`config.mk`:
```
export PLATFORM = ihp-sg13g2
export DESIGN_NAME = gen_logic
export DESIGN_NICKNAME = d
export VERILOG_FILES = /design/src/rtl/gen_logic.sv
export SDC_FILE = /design/constraint.sdc
export NUM_CORES = 1
export LEC_CHECK = 0
export BUFFER_PORTS_ARGS = -buffer_cell sg13g2_buf_1
export CAP_MARGIN = 20
export CORE_AREA = 18 18 125 128
export CTS_BUF_LIST = sg13g2_buf_16
export CTS_CLUSTER_DIAMETER = 100
export DETAILED_ROUTE_END_ITERATION = 12
export DIE_AREA = 0 0 143 146
export GPL_ROUTABILITY_DRIVEN = 0
export PLACE_DENSITY_LB_ADDON = 0.15
export SETUP_SLACK_MARGIN = 0.05
export SLEW_MARGIN = 10
export SYNTH_ARGS = -nofsm -noshare
export SYNTH_HDL_FRONTEND = slang
export SYNTH_SLANG_ARGS = --single-unit
```
`constraint.sdc`:
```
create_clock -name clk -period 1.5 [get_ports clk]
set_input_delay 0.075 -clock clk [delete_from_list [all_inputs] [get_ports clk]]
set_output_delay 0.075 -clock clk [all_outputs]
set_load 0.01 [all_outputs]
```
`src/rtl/gen_logic.sv`:
```
// rtl/gen_logic.sv - burst word generator with optional idle gap before each offer
// Emits a counting payload on a valid/ready handshake; the data counter persists across bursts.
module gen_logic #(
    parameter int DW    = 32,
    parameter int DELAY = 0
) (
    input  logic          clk,
    input  logic          rst_n,
    input  logic          start,
    input  logic [15:0]   burst_len,
    output logic          down_valid,
    output logic [DW-1:0] down_data,
    input  logic          down_ready,
    output logic          busy,
    output logic          done,
    output logic [15:0]   sent_cnt
);

    localparam int GW = (DELAY > 1) ? $clog2(DELAY) : 1;
    localparam logic [GW-1:0] GAP_LOAD = GW'((DELAY > 0) ? (DELAY - 1) : 0);

    localparam logic [1:0] S_IDLE = 2'd0;
    localparam logic [1:0] S_GAP  = 2'd1;
    localparam logic [1:0] S_SEND = 2'd2;
    localparam logic [1:0] S_DONE = 2'd3;

    logic [1:0]    state, state_nx;
    logic [15:0]   remaining, remaining_nx;
    logic [GW-1:0] gap_cnt, gap_nx;
    logic          valid_nx;
    logic [DW-1:0] data_nx;
    logic          done_nx;
    logic          busy_nx;
    logic [15:0]   sent_nx;
    logic          xfer;

    assign xfer = down_valid && down_ready;

    always_comb begin
        state_nx     = state;
        remaining_nx = remaining;
        gap_nx       = gap_cnt;
        valid_nx     = down_valid;
        data_nx      = down_data;
        done_nx      = 1'b0;
        sent_nx      = sent_cnt;

        case (state)
            S_IDLE: begin
                valid_nx = 1'b0;
                if (start) begin
                    sent_nx = 16'd0;
                    if (burst_len == 16'd0) begin
                        state_nx = S_DONE;
                        done_nx  = 1'b1;
                    end else begin
                        remaining_nx = burst_len;
                        if (DELAY > 0) begin
                            state_nx = S_GAP;
                            gap_nx   = GAP_LOAD;
                        end else begin
                            state_nx = S_SEND;
                            valid_nx = 1'b1;
                        end
                    end
                end
            end

            S_GAP: begin
                // The gap counter is loaded with DELAY-1 so the offer lands after exactly DELAY idle cycles
                if (gap_cnt == '0) begin
                    state_nx = S_SEND;
                    valid_nx = 1'b1;
                end else begin
                    gap_nx = gap_cnt - GW'(1);
                end
            end

            S_SEND: begin
                if (xfer) begin
                    remaining_nx = remaining - 16'd1;
                    sent_nx      = sent_cnt + 16'd1;
                    data_nx      = down_data + DW'(1);
                    if (remaining == 16'd1) begin
                        state_nx = S_DONE;
                        valid_nx = 1'b0;
                        done_nx  = 1'b1;
                    end else if (DELAY > 0) begin
                        state_nx = S_GAP;
                        gap_nx   = GAP_LOAD;
                        valid_nx = 1'b0;
                    end
                end
            end

            S_DONE: begin
                state_nx = S_IDLE;
                valid_nx = 1'b0;
            end

            default: begin
                state_nx = S_IDLE;
                valid_nx = 1'b0;
            end
        endcase

        busy_nx = (state_nx != S_IDLE);
    end

    always_ff @(posedge clk or negedge rst_n) begin
        if (!rst_n) begin
            state      <= S_IDLE;
            remaining  <= 16'd0;
            gap_cnt    <= '0;
            down_valid <= 1'b0;
            down_data  <= '0;
            busy       <= 1'b0;
            done       <= 1'b0;
            sent_cnt   <= 16'd0;
        end else begin
            state      <= state_nx;
            remaining  <= remaining_nx;
            gap_cnt    <= gap_nx;
            down_valid <= valid_nx;
            down_data  <= data_nx;
            busy       <= busy_nx;
            done       <= done_nx;
            sent_cnt   <= sent_nx;
        end
    end

endmodule
```
=== After elaboration in Yosys (flattened, before gate mapping) ===
Index checks and enable logic that the tools add are counted.

* Register bits: 70
* Latch bits: 0
* RAM bits: 0
* ROM bits: 0
* Input port bits: 20
* Output and inout bits: 51
* Logic and storage cells: 55
* Memories kept: 0

* $add $sub $neg: 4
* $mul: 0
* Divide/modulo/power cells: 0
* Magnitude comparators: 0
* Equal/unequal tests: 9
* Shift-type cells: 0
* Mux-type cells: 25
* Bitwise gates (word level): 0
* Reductions and logical operators: 9

{| class="wikitable"
|+ Operator list
! cell !! number
|-
| two-way mux 16 bit || 5
|-
| case mux 16 bit (2 select lines) || 2
|-
| adder 32 x 1 -> 32 bit, second input constant || 1
|-
| adder 16 x 1 -> 16 bit, second input constant || 1
|-
| equality test 16 x 1 -> 1 bit, second input constant || 1
|-
| zero test 16 bit || 1
|-
| subtractor 16 x 1 -> 16 bit, second input constant || 1
|-
| two-way mux 1 bit || 11
|-
| inequality test 2 bit, second input constant || 5
|-
| two-way mux 2 bit || 4
|-
| case mux 2 bit (4 select lines) || 1
|-
| AND reduction 3 bit || 2
|-
| equality test 2 bit, second input constant || 2
|-
| case mux 1 bit (4 select lines) || 1
|-
| AND reduction 4 bit || 1
|-
| nonzero test 2 bit || 2
|-
| equality test 2 x 1 -> 1 bit, second input constant || 1
|-
| zero test 2 bit || 1
|-
| case mux 1 bit (2 select lines) || 1
|-
| AND reduction 2 bit || 1
|-
| logical AND 1 bit || 1
|-
| subtractor 1 bit, second input constant || 1
|}

=== Logic depth before layout (Yosys ltp) ===
Gate-level depths: netlist of the first run.

* Word-level depth: 5
* Gate-level depth with buffers: 7
* Mapped depth without buffers: 5

=== Worst setup path after synthesis of the first run ===
No wires, ideal clock.

* Path kind: reg-to-reg
* Start point: register, netlist name busy
* End point: register down_data[24]
* Library setup time: 123 ps
* Data arrival time: 1214 ps
* Data required time: 1377 ps
* Path slack: 163 ps
* Cell stages (with the launch flop): 8
* Buffers on the path: 2
* Clock period less this slack: 1337 ps
* Cells stage by stage: dfrbpq_1 -> buf_8 -> nor2b_2 -> nand4_1 -> buf_4 -> nor4_2 -> nand4_1 -> xnor2_1

{| class="wikitable"
|+ RTL lines
! what !! RTL line !! source
|-
| end signal, assigned || 125 || <nowiki>down_data <= data_nx;</nowiki>
|-
| end, declared || 12 || <nowiki>output logic [DW-1:0] down_data,</nowiki>
|}

=== Worst setup path after layout of the first run ===
* Start point: register down_valid
* End point: register down_data[30]

* Cells in the longest elaborated chain, start to end: 2

{| class="wikitable"
|+ RTL lines
! what !! RTL line !! source
|-
| start, declared || 11 || <nowiki>output logic down_valid,</nowiki>
|-
| start signal, assigned || 124 || <nowiki>down_valid <= valid_nx;</nowiki>
|-
| logical AND 1 bit || 37 || <nowiki>assign xfer = down_valid && down_ready;</nowiki>
|-
| AND reduction 2 bit (no source line) || - ||
|}

Every way passes these cells.
A chain may end at the register's enable or synchronous reset.

==> results of run 1 <==
timing repair:
action / in CTS / in global routing
setup buffers: 0 / 5
resized for setup: 0 / 1
endpoints found under the setup margin: 0 / 16
sequential cells by signal, summed over array words and instances, names as in the netlist:
name        flops
state           1
down_valid      1
busy            1
remaining      16
down_data      32
sent_cnt       16
where the power goes:
group / internal, mW / total (mW) / switching (mW)
clock network: 1.66 / 2.30 / 0.647
registers: 2.77 / 2.95 / 0.180
logic: 0.235 / 0.554 / 0.319
cells in the final DEF, fill, tap and decap left out:
cell	Yosys	layout
a21o_1	4	4
a21oi_1	17	17
a21oi_2	1	1
a221oi_1	1	1
a22oi_1	7	7
and2_1	11	11
and3_1	5	5
and4_1	6	6
buf_1	11	102
buf_16	0	17
buf_2	0	6
buf_8	1	1
dfrbpq_1	67	67
inv_1	8	21
mux2_1	1	1
nand2_1	28	28
nand2_2	1	1
nand2b_1	10	10
nand3_1	24	24
nand4_1	18	18
nor2_1	27	27
nor2b_1	2	2
nor2b_2	1	1
nor3_1	14	13
nor3_2	1	2
nor4_1	8	8
nor4_2	2	2
o21ai_1	35	35
or2_1	1	1
xnor2_1	31	31
xor2_1	11	11
kinds of logic (layout without fill, tap and decap cells):
group / Yosys count / count (layout) / synth area share
muxes: 1 / 1 / 0.00294
buffers and inverters: 21 / 147 / 0.0261
xor gates and xnor gates: 42 / 42 / 0.0987
DFF: 67 / 67 / 0.531
AOI/OAI and AO/OA: 65 / 65 / 0.102
and+or+nand+nor: 159 / 159 / 0.239
metal layers:
layer,wire length [um],global-route usage,share of wire,vias up
Metal5,0,0,0,-
Metal4,315,0,0.027,0
Metal3,5030,0.120,0.43,60
Metal2,6340,0.207,0.54,1346
Metal1,-,-,-,1548
area by class of cell:
type / count / share of cell area
Clock buffer: 17 / 0.0998
Clock inverter: 13 / 0.00916
Inverter: 8 / 0.00564
Multi-Input combinational cell: 267 / 0.355
Sequential cell: 67 / 0.425
Timing Repair Buffer: 109 / 0.106
worst max-delay path by stage:
stage | cells after the start | startpoint | endpoint | slack, ns
after global placement | 6 | down_data[0] | down_data[24] | 0.14
after CTS | 6 | down_valid | down_data[24] | 0.08
after global routing | 6 | down_valid | down_data[31] | 0.05
after detailed placement | 6 | down_valid | down_data[24] | 0.12
after floorplan | 7 | busy | down_data[24] | 0.16
final | 6 | down_valid | down_data[30] | 0.19
stage by stage:
stage,hold slack [ns],instances
finish,0.117,481
global route,0.120,481
CTS,0.107,476
detailed placement,0.271,446
global placement,0.268,446
floorplan,0.172,355
worst max-delay path: stages, from the launching register on:
cell	delay [ns]
dfrbpq_1	0.21
and2_1	0.17
nand4_1	0.13
buf_2	0.14
nor4_2	0.24
nand4_1	0.18
xnor2_1	0.12
==> metrics.md, run 1 <==
| Metric | Value |
|---|---|
| Hold_sp | burst_len[3] |
| Worst Hold Class | input pin to flop |
| Die height | 146 um |
| Htree depth | 4 |
| Final setup margin | 0.192 ns |
| Initial antenna violation count | 0 |
| WP data required | 1.60 ns |
| Critical path type | flop to flop |
| Cells on worst reg2reg path | 6 |
| Nets | 490 |
| Status | complete, but fails checks |
| CTS tree | done |
| RR Startpoint | down_valid |
| Setup tns final | 0 ns |
| Synth area leaders | dfrbpq_1, xnor2_1, o21ai_1 |
| N_diodes | 0 |
| Final Util | 0.685 |
| IO Pins | 71 |
| Clock Latency Late Sink | 0.21 ns |
| Final Hold Fails | 0 |
| Sequential-to-total area share from yosys stat | 0.531 |
| Fin. max-slew vios | 0 |
| Setup crit end kind | flop |
| FP Rows | 28 |
| Pleak | 271 nW |
| Seq cells post-synth | 67 |
| Synth Warn # | 1 |
| Vias in the first global route | 3,020 |
| DR iter-0 viols | 169 |
| Synthesized area per cell | 17.4 um2 |
| Final setup viols | 0 |
| Hold depth | 3 |
| Syn_nets | 375 |
| Place WS | 0.116 ns |
| Worst slew pin tran | 0.330 ns |
| Commonest cells post-synth | dfrbpq_1, o21ai_1, xnor2_1, nand2_1, nor2_1 |
| Reg2reg end | down_data[30] |
| CP arrival | 1.40 ns |
| Clock Tree Buf Depth | 2 |
| Share of cells above drive strength 1 | 0.0644 |
| Yosys top cell area share | 0.531 |
| Design area | 0.00773 mm2 |
| Total chip power | 5.81 mW |
| Main synth FF type | dfrbpq_1 |
| FILL cells | 546 |
| Dpl cell area | 0.00682 mm2 |
| Wirelength per Cell | 24.3 um |
| Global-route usage over all layers | 0.0797 |
| Flop2flop setup slack | 0.19 ns |
| Clk_skew | 0.00973 ns |
| Vias | 2,954 |
| Largest area contributor in the netlist | dfrbpq_1 |
| Number of CTS-inserted buffers | 17 |
| Mapped Area | 0.00618 mm2 |
| CTS sink cnt | 67 |
| Area of the multi-input gates | 0.00274 mm2 |
| Tap cells | 0 |
| Slew HR | 0.869 |
| Initial core utilization | 0.548 |
| Crit Path Max Fanout | 7 |
| Routed vias/inst | 6.14 |
| Cell Pwr Density | 752 mW/mm2 |
| Failing checks | fanout limit |
| Drt pass-1 iters | 4 |
| Netlist cell types | 30 |
| Max-fanout violation count | 1 |
| Clk root buf | buf_16 |
| Drc violations | 0 |
| Sequential Area | 0.00328 mm2 |
| Die area | 0.0209 mm2 |
| First-pass GRT wire length | 18,900 um |
| Port bufs | 70 |
| RSZ-0062 raised after global routing | false |
| Largest net degree at the start of global routing | 17 |
| Core area | 0.0113 mm2 |
| Tmin final | 1.31 ns |
| Total wire length | 11,700 um |
| Achievable frequency | 0.764 GHz |
| Dpl hpwl | 8900 um |
| Mapped Cells | 355 |
| Max IR drop VDD | 12,600 uV |
| Clk pin slew, worst setup/hold paths | 0.02 ns |
| Die width | 143 um |
| MaxCap Viol Count | 0 |
| Hold Path Sink | remaining[3] |
| Kind of start point of the critical path | flop |
| GRT overflow | 0 |
| Period utilisation layout | 0.872 |
| Count leader, synth | dfrbpq_1 |
| Routed Antenna Nets | 0 |
| P&R area growth vs syn | 25.1% |
| Hold buffer count at CTS | 0 |
(Power assumes the default switching activity.)
==> inputs of run 2 (changes only) <==
Settings changed: ABC_AREA set to 1.
==> run 2 against run 1 <==
  * The run ends with fanout limit, setup timing unresolved
  * Combinational power up 150%
  * Global-route usage up 1.0 points
  * Clock power about the same
  * Critical path depth grew 10
  * Synthesized cell count is 10% higher
==> metrics.md, run 2 <==
| Metric | Value |
|---|---|
| Status | complete, but fails checks (unchanged) |
| Failing checks | fanout limit, setup timing (was fanout limit) |
| Max-fanout violation count | 1 (unchanged) |
| Crit. path cell count | 16 (was 6) |
| First-pass GRT wire length | 21,300 um (was 18,900 um) |
| Core area | 0.0113 mm2 (unchanged) |
| Clk root buf | buf_16 (unchanged) |
| Top Registers | down_data: 32 flops, remaining: 16 flops, sent_cnt: 16 flops (unchanged) |
| Drc violations | 0 (unchanged) |
| Initial antenna violation count | 0 (unchanged) |
| Clk_skew | 0.00502 ns (was 0.00973 ns) |
| MaxCap Viol Count | 0 (unchanged) |
| Die area | 0.0209 mm2 (unchanged) |
| Final Util | 0.746 (was 0.685) |
| Most frequent cells in the layout | buf_1, inv_1, dfrbpq_1 (was buf_1, dfrbpq_1, o21ai_1) |
| Final setup margin | -0.364 ns (was 0.192 ns) |
| Switching Share | 0.242 (was 0.197) |
| Main synth FF type | dfrbpq_1 (unchanged) |
| Clock power frac | 0.333 (was 0.397) |
| Total wire length | 13,300 um (was 11,700 um) |
| Htree depth | 4 (unchanged) |
| Mapped Cells | 391 (was 355) |
| Seq pwr share | 0.469 (was 0.508) |
| CTS sink cnt | 67 (unchanged) |
| Tmin final | 1.86 ns (was 1.31 ns) |
| Clk pin slew, worst setup/hold paths | 0.02 ns (about the same) |
| P_int | 5.28 mW (was 4.66 mW) |
| IO Pins | 71 (unchanged) |
| Achievable frequency | 0.536 GHz (was 0.764 GHz) |
| Die width | 143 um (unchanged) |
| Global-route usage over all layers | 0.0897 (was 0.0797) |
| P&R area growth vs syn | 37.5% (was 25.1%) |
| Synthesized area per cell | 15.7 um2 (was 17.4 um2) |
| CP bufs+invs | 10 (was 1) |
| Max IR drop VDD | 7100 uV (was 12,600 uV) |
| Die height | 146 um (unchanged) |
| Worst slew pin tran | 0.237 ns (was 0.330 ns) |
| Hold depth | 3 (unchanged) |
| RSZ-0062 raised after global routing | true (was false) |
| Slew HR | 0.905 (was 0.869) |
| Top delay family on crit path | buffers and inverters (was simple AND/OR/NAND/NOR gates) |
| Flop2flop setup slack | -0.36 ns (was 0.19 ns) |
| Final Hold Fails | 0 (unchanged) |
| N_diodes | 0 (unchanged) |
| Wirelength per Cell | 22.6 um (was 24.3 um) |
| Final setup viols | 18 (was 0) |
| Total chip power | 6.96 mW (was 5.81 mW) |
| Syn_nets | 411 (was 375) |
| Number of CTS-inserted buffers | 17 (unchanged) |
| CP arrival | 1.95 ns (was 1.40 ns) |
| Top cell by count, worst path | buf_1 (was nand4_1) |
| Commonest cells post-synth | dfrbpq_1, inv_1, nor2_1, o21ai_1, nand2_1 (was dfrbpq_1, o21ai_1, xnor2_1, nand2_1, nor2_1) |
| Drt pass-1 iters | 4 (unchanged) |
| Clock Latency Late Sink | 0.21 ns (about the same) |
| Dpl hpwl | 9320 um (was 8900 um) |
| Clock Tree Buf Depth | 2 (unchanged) |
| Fin. max-slew vios | 0 (unchanged) |
| CP peak stage delay | 0.18 ns (was 0.24 ns) |
| Most flop-heavy register | down_data (unchanged) |
| CTS tree | done (unchanged) |
| Netlist cell types | 22 (was 30) |
| GRT overflow | 0 (unchanged) |
| Period utilisation layout | 1.24 (was 0.872) |
| Synth Warn # | 1 (unchanged) |
| Count leader, synth | dfrbpq_1 (unchanged) |
| Routed vias/inst | 5.62 (was 6.14) |
| Max reg flops | 32 (unchanged) |
| Crit Path Max Fanout | 2 (was 7) |
| Setup crit end kind | flop (unchanged) |
| Nets | 598 (was 490) |
| Kind of start point of the critical path | flop (unchanged) |
| Share of cells above drive strength 1 | 0.131 (was 0.0644) |
| Largest net degree at the start of global routing | 17 (unchanged) |
| Tap cells | 0 (unchanged) |
| Worst Hold Class | input pin to flop (unchanged) |
| Seq cells post-synth | 67 (unchanged) |
| Logic pwr share | 0.197 (was 0.095) |
| Pleak | 235 nW (was 271 nW) |
| Port bufs | 70 (unchanged) |
| Yosys top cell area share | 0.536 (was 0.531) |
| Initial core utilization | 0.543 (was 0.548) |
| Net Sw Power | 1.68 mW (was 1.15 mW) |
| Sequential-to-total area share from yosys stat | 0.536 (was 0.531) |
| DR iter-0 viols | 211 (was 169) |
| Cell Pwr Density | 827 mW/mm2 (was 752 mW/mm2) |
| Largest area contributor in the netlist | dfrbpq_1 (unchanged) |
| Worst-path cell chain | nand3_1 > nor3_2 > nand4_1 > buf_1 > nor2_2 > nand4_1 > buf_1 > buf_1 > buf_1 > buf_1 > buf_1 > buf_1 > buf_1 > buf_1 > buf_1 > xnor2_1 (was and2_1 > nand4_1 > buf_2 > nor4_2 > nand4_1 > xnor2_1) |
| Routed Antenna Nets | 0 (unchanged) |
| Cells on worst reg2reg path | 16 (was 6) |
| Synth area leaders | dfrbpq_1, o21ai_1, xnor2_1 (was dfrbpq_1, xnor2_1, o21ai_1) |
| FP Rows | 28 (unchanged) |
| Mapped Area | 0.00612 mm2 (was 0.00618 mm2) |
| Critical path type | flop to flop (unchanged) |
| Commonest non-fill, non-tap cell in the layout | buf_1 (unchanged) |
| CP max-delay cell | dfrbpq_2 (was nor4_2) |
| Vias in the first global route | 3,398 (was 3,020) |
| WP data required | 1.59 ns (was 1.60 ns) |
| Vias | 3,309 (was 2,954) |
[run 2: repair_timing]
action                                  4_1_cts  5_1_grt
endpoints found under the setup margin       18       39
setup buffers                                41       20
gates cloned                                  0        0
gates resized for setup                       9       26
pin swaps                                     5        8
hold buffers                                  0        0
[run 2: power by group through the flow]
stage	clock network, mW	logic [mW]	registers [mW]
after detailed placement	0	1.27	3.26
after global routing	2.42	1.56	3.30
after CTS	2.34	1.36	3.25
after floorplan	0	0.701	3.30
after global placement	0	1.23	3.25
final	2.32	1.37	3.27
[run 2: logic make-up after synthesis]
logic type,Yosys count,synth area share
flops,67,0.536
buf+inv,66,0.0611
xor+xnor,28,0.0664
simple gates,163,0.234
compound gates,67,0.103
[run 2: metrics by stage]
stage | worst slack (ns) | hold slack [ns] | area, um2 | setup TNS, ns | std cells
after floorplan | -0.355 | 0.172 | 6180 | -2.18 | 391
after global placement | -0.127 | 0.270 | 7130 | -0.881 | 520
after detailed placement | -0.246 | 0.272 | 7130 | -1.91 | 521
after CTS | -0.195 | 0.105 | 8310 | -2.37 | 592
after global routing | -0.504 | 0.112 | 8420 | -6.83 | 589
final | -0.364 | 0.110 | 8420 | -4.15 | 589
[run 2: worst paths after layout]
kind | from | to
max in group asynchronous | rst_n | remaining[3]
worst max-delay path | down_data[1] | down_data[11]
worst min-delay path | burst_len[2] | remaining[2]
worst min register to register | down_data[31] | down_data[31]
worst max register to register | down_data[1] | down_data[11]
min in group asynchronous | rst_n | remaining[11]
[run 2: worst reg2reg max path, stage delays in order, from the launching register on]
cell and delay [ns]:
dfrbpq_2 0.18, nand3_1 0.15, nor3_2 0.13, nand4_1 0.18, buf_1 0.12, nor2_2 0.06, nand4_1 0.17, buf_1 0.11
buf_1 0.07, buf_1 0.07, buf_1 0.07, buf_1 0.07, buf_1 0.07, buf_1 0.07, buf_1 0.06, buf_1 0.07
xnor2_1 0.09
[run 2: cell type report]
type                       instances  area, um2
sequential                        67       3290
fill                             510       2860
multi-input combinational        258       2640
timing repair buffer             175       1310
clock buffer                      17        771
inverter                          59        327
clock inverter                    13       70.8
[run 2: per-layer routing]
metal / routed length [um] / vias up / GRT usage
Metal5: 0 / - / 0
Metal4: 312 / 0 / 0.00346
Metal3: 5540 / 64 / 0.135
Metal2: 7440 / 1512 / 0.230
Metal1: - / 1733 / -
